===== config.mk =====
export PLATFORM = asap7
export DESIGN_NAME = sipo_deframer_flat
export DESIGN_NICKNAME = d
export VERILOG_FILES = /design/src/rtl/sipo_deframer_pkg.sv /design/src/rtl/sipo_deframer_if.sv /design/src/rtl/sipo_deframer_shift.sv /design/src/rtl/sipo_deframer.sv /design/src/flat_wrapper.sv
export SDC_FILE = /design/constraint.sdc
export NUM_CORES = 1
export LEC_CHECK = 0
export BUFFER_PORTS_ARGS = -buffer_cell BUFx2_ASAP7_75t_R
export CAP_MARGIN = 10
export CORE_UTILIZATION = 50
export CORNER = TC
export DETAILED_ROUTE_END_ITERATION = 10
export PLACE_DENSITY = 0.75
export SLEW_MARGIN = 20
export SYNTH_ARGS = -nofsm -noshare
export SYNTH_HDL_FRONTEND = slang
export SYNTH_SLANG_ARGS = --single-unit

===== constraint.sdc =====
# times in ps, capacitances in fF
create_clock -name clk -period 280 [get_ports clk]
set_input_delay 14 -clock clk [delete_from_list [all_inputs] [get_ports clk]]
set_output_delay 14 -clock clk [all_outputs]
set_load 0.5 [all_outputs]

===== src/rtl/sipo_deframer_pkg.sv =====
`default_nettype none
// ============================================================================
// Package     : sipo_pkg
// Description : Shared types and defaults for the SIPO deframer.
// Revision    : 1.0 - initial release
// ============================================================================
package sipo_pkg;

    localparam int DEFAULT_WIDTH = 4;

    typedef enum logic [0:0] {
        IDLE  = 1'b0,
        SHIFT = 1'b1
    } sipo_state_t;

endpackage : sipo_pkg
`default_nettype wire


===== src/rtl/sipo_deframer_if.sv =====
`default_nettype none
// ============================================================================
// Interface   : sipo_deframer_if
// Description : Serial input and parallel valid/ready output bundle.
// Revision    : 1.0 - initial release
// ============================================================================
interface sipo_deframer_if #(
    parameter int WIDTH = 4
);
    logic             serial_in;
    logic             shift_en;
    logic             sync;
    logic             data_ready;
    logic             ovr_clr;
    logic [WIDTH-1:0] data_out;
    logic             data_valid;
    logic             overrun;
    logic             busy;

    modport master (
        output serial_in, shift_en, sync, data_ready, ovr_clr,
        input  data_out, data_valid, overrun, busy
    );

    modport slave (
        input  serial_in, shift_en, sync, data_ready, ovr_clr,
        output data_out, data_valid, overrun, busy
    );
endinterface : sipo_deframer_if
`default_nettype wire


===== src/rtl/sipo_deframer_shift.sv =====
`default_nettype none
// ============================================================================
// Module      : sipo_shift
// Description : Shift register and bit counter; flags the completing take.
// Revision    : 1.0 - initial release
// ============================================================================
module sipo_shift
    import sipo_pkg::*;
#(
    parameter int WIDTH = DEFAULT_WIDTH
) (
    input  wire logic             clk,
    input  wire logic             clear,
    input  wire logic             serial_in_i,
    input  wire logic             take_i,
    input  wire logic             sync_i,
    output logic      [WIDTH-1:0] word_o,
    output logic                  done_o
);
    localparam int CW = $clog2(WIDTH + 1);

    logic [WIDTH-1:0] sr_q, sr_d;
    logic [CW-1:0]    cnt_q, cnt_d;
    logic [CW-1:0]    cnt_inc;

    always_comb begin
        sr_d    = sr_q;
        cnt_d   = cnt_q;
        cnt_inc = cnt_q;
        done_o  = 1'b0;
        if (take_i) begin
            if (sync_i) begin
                sr_d    = WIDTH'(serial_in_i);
                cnt_inc = CW'(1);
            end else begin
                sr_d    = (sr_q << 1) | WIDTH'(serial_in_i);
                cnt_inc = cnt_q + CW'(1);
            end
            if (cnt_inc == CW'(WIDTH)) begin
                done_o = 1'b1;
                cnt_d  = '0;
            end else begin
                cnt_d  = cnt_inc;
            end
        end
    end

    // The completed word is the post-shift image, so it is valid on done_o.
    assign word_o = sr_d;

    always_ff @(posedge clk or negedge clear) begin
        if (!clear) begin
            sr_q  <= '0;
            cnt_q <= '0;
        end else begin
            sr_q  <= sr_d;
            cnt_q <= cnt_d;
        end
    end
endmodule : sipo_shift
`default_nettype wire


===== src/rtl/sipo_deframer.sv =====
`default_nettype none
// ============================================================================
// Module      : sipo_deframer
// Description : Sync-aligned serial-to-parallel receiver with valid/ready out.
// Revision    : 1.0 - initial release
// ============================================================================
module sipo_deframer
    import sipo_pkg::*;
#(
    parameter int WIDTH = DEFAULT_WIDTH
) (
    input  wire logic      clk,
    input  wire logic      clear,
    sipo_deframer_if.slave bus
);
    sipo_state_t      state_q, state_d;
    logic [WIDTH-1:0] data_q, data_d;
    logic             valid_q, valid_d;
    logic             ovr_q, ovr_d;
    logic             w_take;
    logic             w_done;
    logic [WIDTH-1:0] w_word;

    assign w_take = bus.shift_en && (bus.sync || (state_q == SHIFT));

    sipo_shift #(.WIDTH(WIDTH)) u_shift (
        .clk        (clk),
        .clear      (clear),
        .serial_in_i(bus.serial_in),
        .take_i     (w_take),
        .sync_i     (bus.sync),
        .word_o     (w_word),
        .done_o     (w_done)
    );

    always_comb begin
        state_d = state_q;
        data_d  = data_q;
        valid_d = valid_q;
        ovr_d   = ovr_q;

        if (w_take) begin
            state_d = w_done ? IDLE : SHIFT;
        end

        if (bus.ovr_clr) begin
            ovr_d = 1'b0;
        end

        // Overrun set is evaluated after the clear so that set wins.
        if (w_done) begin
            if (!valid_q || bus.data_ready) begin
                data_d  = w_word;
                valid_d = 1'b1;
            end else begin
                ovr_d   = 1'b1;
            end
        end else if (valid_q && bus.data_ready) begin
            valid_d = 1'b0;
        end
    end

    always_ff @(posedge clk or negedge clear) begin
        if (!clear) begin
            state_q <= IDLE;
            data_q  <= '0;
            valid_q <= 1'b0;
            ovr_q   <= 1'b0;
        end else begin
            state_q <= state_d;
            data_q  <= data_d;
            valid_q <= valid_d;
            ovr_q   <= ovr_d;
        end
    end

    assign bus.data_out   = data_q;
    assign bus.data_valid = valid_q;
    assign bus.overrun    = ovr_q;
    assign bus.busy       = (state_q == SHIFT);
endmodule : sipo_deframer
`default_nettype wire


===== src/flat_wrapper.sv =====
// flat-port wrapper written by rule: the top's interface ports become plain ports
module sipo_deframer_flat import sipo_pkg::*;
#(
    parameter int WIDTH = DEFAULT_WIDTH
)
  (clk, clear, bus_serial_in, bus_shift_en, bus_sync, bus_data_ready, bus_ovr_clr, bus_data_out, bus_data_valid, bus_overrun, bus_busy);
  sipo_deframer_if #(.WIDTH(WIDTH)) bus_i ();
  input  wire logic clk;
  input  wire logic clear;
  input wire logic [$bits(bus_i.serial_in)-1:0] bus_serial_in;
  input wire logic [$bits(bus_i.shift_en)-1:0] bus_shift_en;
  input wire logic [$bits(bus_i.sync)-1:0] bus_sync;
  input wire logic [$bits(bus_i.data_ready)-1:0] bus_data_ready;
  input wire logic [$bits(bus_i.ovr_clr)-1:0] bus_ovr_clr;
  output wire logic [$bits(bus_i.data_out)-1:0] bus_data_out;
  output wire logic [$bits(bus_i.data_valid)-1:0] bus_data_valid;
  output wire logic [$bits(bus_i.overrun)-1:0] bus_overrun;
  output wire logic [$bits(bus_i.busy)-1:0] bus_busy;
  assign bus_i.serial_in = bus_serial_in;
  assign bus_i.shift_en = bus_shift_en;
  assign bus_i.sync = bus_sync;
  assign bus_i.data_ready = bus_data_ready;
  assign bus_i.ovr_clr = bus_ovr_clr;
  assign bus_data_out = bus_i.data_out;
  assign bus_data_valid = bus_i.data_valid;
  assign bus_overrun = bus_i.overrun;
  assign bus_busy = bus_i.busy;
  sipo_deframer #(.WIDTH(WIDTH)) u_core (.clk(clk), .clear(clear), .bus(bus_i));
endmodule

Yosys cells after proc, flatten, opt, wreduce, memory -nomap -nowiden
Index checks and enable logic that the tools add are counted.
{ "totals": {"ff_bits": 14, "input_bits": 7, "elab_cells": 32} }
{ "op_classes": {"add_sub_neg": 1, "n_eq_ne": 2, "n_mux": 14, "bitwise": 1, "n_reduce_logical": 8} }
{ "op_table": {"columns": ["op", "n"], "rows": [
  ["$mux W1", 9],
  ["$mux W3", 3],
  ["$mux W4", 2],
  ["$or A4 B1 Y4", 1],
  ["$reduce_and A2 Y1", 2],
  ["$add A3 B1 Y3 const B", 1],
  ["$eq A3 B3 Y1 const B", 1],
  ["$logic_and A1 B1 Y1", 2],
  ["$logic_or A1 B1 Y1", 2],
  ["$ne A2 B2 Y1 const B", 1],
  ["$reduce_bool A2 Y1", 1],
  ["$logic_not A1 Y1", 1]
]} }

Logic depth before layout (Yosys ltp)
Gate-level depths: netlist of run 1.
{ "logic_depth": {"ltp_word": 8, "ltp_mapped": 5} }

Modules after synthesis
From an unflattened synthesis of run 1, not the netlist that was laid out.
{ "hier_totals": {"hier_cells": 60, "hier_area_um2": 9.462} }
{ "by_module_without_submodules": {"columns": ["module", "n_inst", "cells_per_inst", "area_per_inst_um2", "seq_area_each_um2"], "rows": [
  ["sipo_deframer", 1, 32, 4.826, 2.654],
  ["sipo_shift", 1, 28, 4.636, 2.654]
]} }

Worst setup path before layout of run 1
No wires, ideal clock.
{ "synth_path": {"kind": "reg-to-reg", "from": "reg u_core.state_q, in the netlist u_core.bus.busy", "to": "reg u_core.data_q[1], in the netlist u_core.bus.data_out[1]", "setup_ps": 22.1, "t_arrival_ps": 208.8, "slack_ps": 49.1, "stages_incl_launch_ff": 6, "path_buffers": 1, "synth_period_minus_slack_ps": 230.9, "path_cell_list": "DFFASRHQNx1 -> BUFx6f -> OR3x1 -> OR5x2 -> AND2x2 -> AOI21x1"} }
{ "synth_via": {"elab_chain_cells": 4, "word_cells_on_any_way": 5} }
{ "synth_rtl": {"columns": ["element", "line_no", "rtl"], "rows": [
  ["start: declaration", "sipo_deframer.sv:16", "sipo_state_t state_q, state_d;"],
  ["start signal: assignment", "sipo_deframer.sv:70", "state_q <= state_d;"],
  ["$logic_or A1 B1 Y1 (*)", "sipo_deframer.sv:24", "assign w_take = bus.shift_en && (bus.sync || (state_q == SHIFT));"],
  ["$logic_and A1 B1 Y1 (*)", "sipo_deframer.sv:24", null],
  ["$mux W1", "sipo_deframer_shift.sv:31", "if (take_i) begin"],
  ["$reduce_and A2 Y1 (no line)", null, null],
  ["end signal: assignment", "sipo_deframer.sv:71", "data_q <= data_d;"],
  ["end: declaration", "sipo_deframer.sv:17", "logic [WIDTH-1:0] data_q, data_d;"]
]} }
Every way passes the cells marked *; elsewhere a longest branch is shown, timed or not.
A chain may end at the register's enable or synchronous reset.

Final worst setup path of run 1
{ "layout_path": {"from": "reg u_core.u_shift.cnt_q[1]", "to": "reg u_core.data_q[1], in the netlist u_core.bus.data_out[1]"} }
{ "layout_via": {"elab_chain_cells": 7} }
{ "layout_rtl": {"columns": ["element", "line_no", "rtl"], "rows": [
  ["start: declaration", "sipo_deframer_shift.sv:23", "logic [CW-1:0] cnt_q, cnt_d;"],
  ["start signal: assignment", "sipo_deframer_shift.sv:57", "cnt_q <= cnt_d;"],
  ["$add A3 B1 Y3", "sipo_deframer_shift.sv:37", "cnt_inc = cnt_q + CW'(1);"],
  ["$mux W3", "sipo_deframer_shift.sv:32", "if (sync_i) begin"],
  ["$mux W3", "sipo_deframer_shift.sv:31", null],
  ["$eq A3 B3 Y1", "sipo_deframer_shift.sv:39", "if (cnt_inc == CW'(WIDTH)) begin"],
  ["$mux W1", "sipo_deframer_shift.sv:39", null],
  ["$mux W1", "sipo_deframer_shift.sv:31", null],
  ["$reduce_and A2 Y1 (no line)", null, null]
]} }
Every way passes these cells. The select of a mux whose other input is x is not followed.

==> qor.txt, run 1 <==
Psw: 0.0000546 W
Post-detail-place hpwl: 128 µm
Peak supply drop: 0.00390 V
Area share of the largest cell type after synthesis: 0.524
M4 wire length: 16 µm
Outcome: finished clean
Max Fclk: 4160 MHz
Post-Syn Area: 10.1 µm²
Clock transition at path regs: 24 ps
Grt ovf: 0
# rows: 16
Clk pwr share: 0.169
Tcrit/Tclk final: 0.860
Main area contributors after synthesis: DFFASRHQNx1, INVx1, OA21x2, AOI21x1, NOR2x1
Post_cts resized: 0
Initial DRC Count: 19
Setup violators final: 0
Yosys reg bits: 14
Vias/cell: 5.35
R2r startpoint: u_core.u_shift.cnt_q[1]
Placed Instances: 128
Crit-path cells: OR3x1 > OR5x2 > AND2x2 > AOI21x1
Worst R2R Setup Slack: 39 ps
CP max-delay cell: DFFASRHQNx1
Largest area contributor in the netlist: DFFASRHQNx1
Post-synthesis cell type count: 21
H-tree depth: 1
Worst r2r path cells: 4
Post-route ant nets: 0
Max Transition Viols Final: 0
Layout Cells excl Fill: 134
Multi-input gate area: 3.67 µm²
Max_slew headroom: 0.809
Pwr per Cell Area: 13,100 mW/mm²
Die height: 6.50 µm
Max FO, Critical Path: 6
Most common cell in the netlist: INVx1
DP Worst Slack: 41.0 ps
Final Hold Fails: 0
IO Count: 14
Layout filler cell count: 98
Slowest stage delay, CP: 79 ps
DR WL/cell: 1.22 µm
DR vias: 717
CTS root buf: BUFx2
Primary FF master, synth: DFFASRHQNx1
Worst-Skew Late Latency: 41 ps
CORE AREA: 19.1 µm²
Die Area: 42.2 µm²
Drc violations: 0
Nets: 111
Sequential area share after synthesis: 0.524
CTS tree: done
Setup WS post-layout: 39.3 ps
Synth cell count leaders: INVx1, DFFASRHQNx1, OA21x2
RSZ-0062 raised after global routing: false
FFs w/ async S/R, synth: 1.00
Largest net degree at the start of global routing: 15
Gp weighted congestion: 0.471
HP Class: in2async
Fin Hold WS: 2.01 ps
Flop pwr share: 0.481
First-pass iteration count of the detailed router: 2
Syn Inst Count: 72
Syn avg cell area: 0.141 µm²
Layout Utilization: 0.669
Total wire length: 164 µm
Area delta synth->final: 26.5%
Kind of capture point of the worst setup path: flip-flop
Switch share: 0.326
First-pass GRT wire length: 275 µm
Req. time, crit path: 304 ps
Worst Clk Skew: 2.74 ps
Share of cells above drive strength 1: 0.333
CP startpoint: u_core.u_shift.cnt_q[1]
TritonCTS Buffers: 3
Comb pwr share: 0.350
Clock buffer depth: 2
M2 Wirelength: 62 µm
DR WL M3: 76 µm
Startpoint types: flip-flop
Number of synthesis warnings: 1
Setup TNS: 0 ps
Slew @ Worst Pin: 61.2 ps
PortBufs: 13
CP arrival: 264 ps
Max-Cap Viols: 0
Reg area: 5.31 µm²
Post-CTS Setup Inserts: 0
Diodes inserted: 0
Die W: 6.50 µm
Total GRT Usage: 0.0512
P_int: 0.000113 W
Leakage: 7.79 nW
Crit Path Category: reg2reg
Sink Count: 14
Vias in the first global route: 686
Fin crit period: 241 ps
Initial Utilization: 0.529
Hold_buf cts: 3
-- final timing paths --
path | to
setup / recovery | u_core.bus.data_out[1]
max in group asynchronous | u_core.u_shift.sr_q[0]
min in group clk | u_core.bus.overrun
hold / removal | u_core.bus.overrun
setup reg to reg | u_core.bus.data_out[1]
hold reg to reg | u_core.u_shift.sr_q[0]
-- registers in the layout, summed over array words and instances, names as in the netlist --
| signal | cells |
|---|---|
| u_core.bus.busy | 1 |
| u_core.bus.data_out | 4 |
| u_core.bus.data_valid | 1 |
| u_core.bus.overrun | 1 |
| u_core.u_shift.cnt_q | 3 |
| u_core.u_shift.sr_q | 4 |
-- cells by family after synthesis --
logic type	share of synthesized area
compound gates	0.189
flops	0.524
other cells	0.00432
buf+inv	0.108
simple gates	0.174
-- metrics by stage --
step	power, W	instance area (µm²)
final	0.000167	12.8
after global routing	0.000174	12.8
after CTS	0.000168	12.8
after detailed placement	0.000140	12.4
after global placement	0.000139	12.4
after floorplan	0.000123	10.7
-- routing by layer --
| metal | global-route usage | share of wire | up-vias |
|---|---|---|---|
| M5 | 0.0266 | 0.049 | 0 |
| M1 | - | - | 280 |
| M6 | 0 | 0 | 0 |
| M4 | 0.0250 | 0.098 | 10 |
| M2 | 0.108 | 0.38 | 389 |
| M7 | 0 | 0 | - |
| M3 | 0.0942 | 0.46 | 38 |
-- power groups by stage --
stage               registers (W)  logic [W]  clock network, W
finish                  0.0000805  0.0000586         0.0000284
CTS                     0.0000805  0.0000590         0.0000284
floorplan               0.0000803  0.0000427                 0
detailed placement      0.0000821  0.0000580                 0
global route            0.0000815  0.0000620         0.0000305
global placement        0.0000817  0.0000575                 0
-- worst max-delay path: cells and delay by family, from the launching register on --
kind	cells	cell delay, ps
AO/OA/AOI/OAI	1	12
flip-flops	1	79
AND/OR/NAND/NOR	3	131
-- placed cells by master (no fill, tap or decap), types with 3 or more instances in the layout --
cell type	netlist	routed
AOI21x1	4	4
INVx1	17	17
TIEHIx1	1	14
OA211x2	3	3
BUFx2	2	19
OR3x1	4	4
OA21x2	6	6
DFFASRHQNx1	14	14
NOR2x1	5	5
-- layout make-up --
| class | count | area share |
|---|---|---|
| Sequential cell | 14 | 0.415 |
| Inverter | 18 | 0.0626 |
| Multi-Input combinational cell | 36 | 0.287 |
| Tap cell | 32 | 0.0729 |
| Clock buffer | 3 | 0.0171 |
| Tie cell | 14 | 0.0478 |
| Timing Repair Buffer | 17 | 0.0980 |
No activity file was read; power rests on OpenSTA's default activity.
==> run 2: changes to the inputs <==
--- a/config.mk
+++ b/config.mk
@@ -7,10 +7,11 @@
 export LEC_CHECK = 0
 export BUFFER_PORTS_ARGS = -buffer_cell BUFx2_ASAP7_75t_R
 export CAP_MARGIN = 10
-export CORE_UTILIZATION = 50
+export CORE_ASPECT_RATIO = 1.75
+export CORE_UTILIZATION = 25
 export CORNER = TC
 export DETAILED_ROUTE_END_ITERATION = 10
-export PLACE_DENSITY = 0.75
+export PLACE_DENSITY = 0.45
 export SLEW_MARGIN = 20
 export SYNTH_ARGS = -nofsm -noshare
 export SYNTH_HDL_FRONTEND = slang
==> constraint.sdc (replaced) <==
# times in ps, capacitances in fF
create_clock -name clk -period 263 [get_ports clk]
set_input_delay 13.15 -clock clk [delete_from_list [all_inputs] [get_ports clk]]
set_output_delay 13.15 -clock clk [all_outputs]
set_load 0.5 [all_outputs]
==> run 2 against run 1 <==
  * Utilization down 30 points
  * Count of clock-buffer cells in the layout rose by 1
  * Largest power group unchanged
  * Final cell count grew 24%
  * Largest cell class unchanged
  * Via count rose by 1.7%
  * Power is 17% higher
  * Non-clock buffer count grew 3
  * Critical path depth unchanged
  * Critical endpoint is now u_core.bus.data_out[2]
==> qor.txt, run 2 (same netlist as run 1, synthesis figures left out) <==
Reg area: 5.31 µm²
Outcome: finished clean
Largest net degree at the start of global routing: 15
PortBufs: 13
M4 wire length: 16 µm
CP arrival: 249 ps
Initial DRC Count: 23
Worst-Skew Late Latency: 43 ps
DR WL/cell: 1.19 µm
Clock buffer depth: 2
Clock transition at path regs: 27 ps
H-tree depth: 1
Total GRT Usage: 0.0376
Crit-path cells: OR3x1 > OR5x2 > AND2x2 > AOI21x1
Max_slew headroom: 0.805
Drc violations: 0
CTS root buf: BUFx2
Multi-input gate area: 3.67 µm²
Commonest non-fill, non-tap cell in the layout: BUFx2
RSZ-0062 raised after global routing: false
Tcrit/Tclk final: 0.847
Fin Hold WS: 0.801 ps
Grt ovf: 0
Die W: 6.81 µm
First-pass GRT wire length: 324 µm
CORE AREA: 38.5 µm²
First-pass iteration count of the detailed router: 3
Crit Path Category: reg2reg
Vias/cell: 4.39
Leakage: 8.34 nW
Diodes inserted: 0
Layout filler cell count: 209
Most frequent cells in the layout: BUFx2, INVx1, DFFASRHQNx1, TIEHIx1, OA21x2
DR vias: 729
Nets: 114
CTS tree: done
Critical path buffers and inverters: 0
Initial Utilization: 0.263
Gp weighted congestion: 0.515
Power consumption: 0.000197 W
Area delta synth->final: 38.8%
Vias in the first global route: 707
Pwr per Cell Area: 14,000 mW/mm²
Share of cells above drive strength 1: 0.358
Post-route ant nets: 0
Kind of capture point of the worst setup path: flip-flop
Req. time, crit path: 289 ps
Total wire length: 198 µm
Slew @ Worst Pin: 62.5 ps
TritonCTS Buffers: 3
Die height: 10.4 µm
HP Class: in2async
Post-CTS Setup Inserts: 0
Post-detail-place hpwl: 153 µm
Worst Clk Skew: 2.83 ps
Max-Cap Viols: 0
DR WL M3: 107 µm
IO Count: 14
Die Area: 70.9 µm²
Setup TNS: 0 ps
Max FO, Critical Path: 6
Slowest stage delay, CP: 67 ps
Fin crit period: 223 ps
CP max-delay cell: DFFASRHQNx1
Max Fclk: 4490 MHz
Final Hold Fails: 0
Kind of cell adding the most delay to the critical path: simple AND/OR/NAND/NOR gates
Design Area, Final: 14.0 µm²
M2 Wirelength: 68 µm
Sink Count: 14
Startpoint types: flip-flop
Setup violators final: 0
Placed cell area: 13.4 µm²
Max Transition Viols Final: 0
# rows: 30
Peak supply drop: 0.00376 V
-- run 2: routing by layer --
metal	vias up	global-route usage	share of wire
M5	2	0.0161	0.030
M3	23	0.0775	0.54
M4	10	0.0169	0.081
M1	287	-	-
M2	407	0.0727	0.34
M7	-	0	0
M6	0	0	0
-- run 2: timing repair --
item	in CTS	in global routing
gates resized for setup	0	0
hold endpoints to repair	17	0
hold buffers	4	0
-- run 2: final timing paths --
path | from | endpoint | slack [ps] | cells past startpoint
max in group asynchronous | clear | u_core.bus.busy | 241 | 3
min | clear | u_core.bus.data_out[3] | 0.8 | 3
min reg2reg | u_core.u_shift.sr_q[0] | u_core.u_shift.sr_q[0] | 61 | 1
max | u_core.u_shift.cnt_q[1] | u_core.bus.data_out[2] | 40 | 4
max reg2reg | u_core.u_shift.cnt_q[1] | u_core.bus.data_out[2] | 40 | 4
min in group clk | bus_shift_en | u_core.u_shift.sr_q[3] | 6 | 2
-- run 2: final cells by class --
cell class,instances,share of cell area
tap,60,0.125
clock buffer,4,0.0280
multi-input combinational,36,0.262
sequential,14,0.378
tie,14,0.0436
inverter,18,0.0571
timing repair buffer,20,0.107
-- run 2: worst reg2reg max path, stage by stage, from the launching register on --
cell,delay (ps)
DFFASRHQNx1,67
OR3x1,33
OR5x2,66
AND2x2,29
AOI21x1,11
-- run 2: power by group --
group | switching [W] | total [W] | leakage [nW] | internal [W]
clock network | 0.0000209 | 0.0000453 | 0.443 | 0.0000244
logic | 0.0000302 | 0.0000677 | 5.51 | 0.0000375
registers | 0.0000101 | 0.0000835 | 2.39 | 0.0000734
total | 0.0000612 | 0.000197 | 8.34 | 0.000135
-- run 2: metrics by stage --
stage               utilization  worst slack (ps)  cells
floorplan                     -              32.1     85
global placement          0.347              44.1    158
detailed placement        0.347              42.2    158
CTS                       0.365              39.6    166
global route              0.365              36.2    166
finish                    0.365              40.3    166
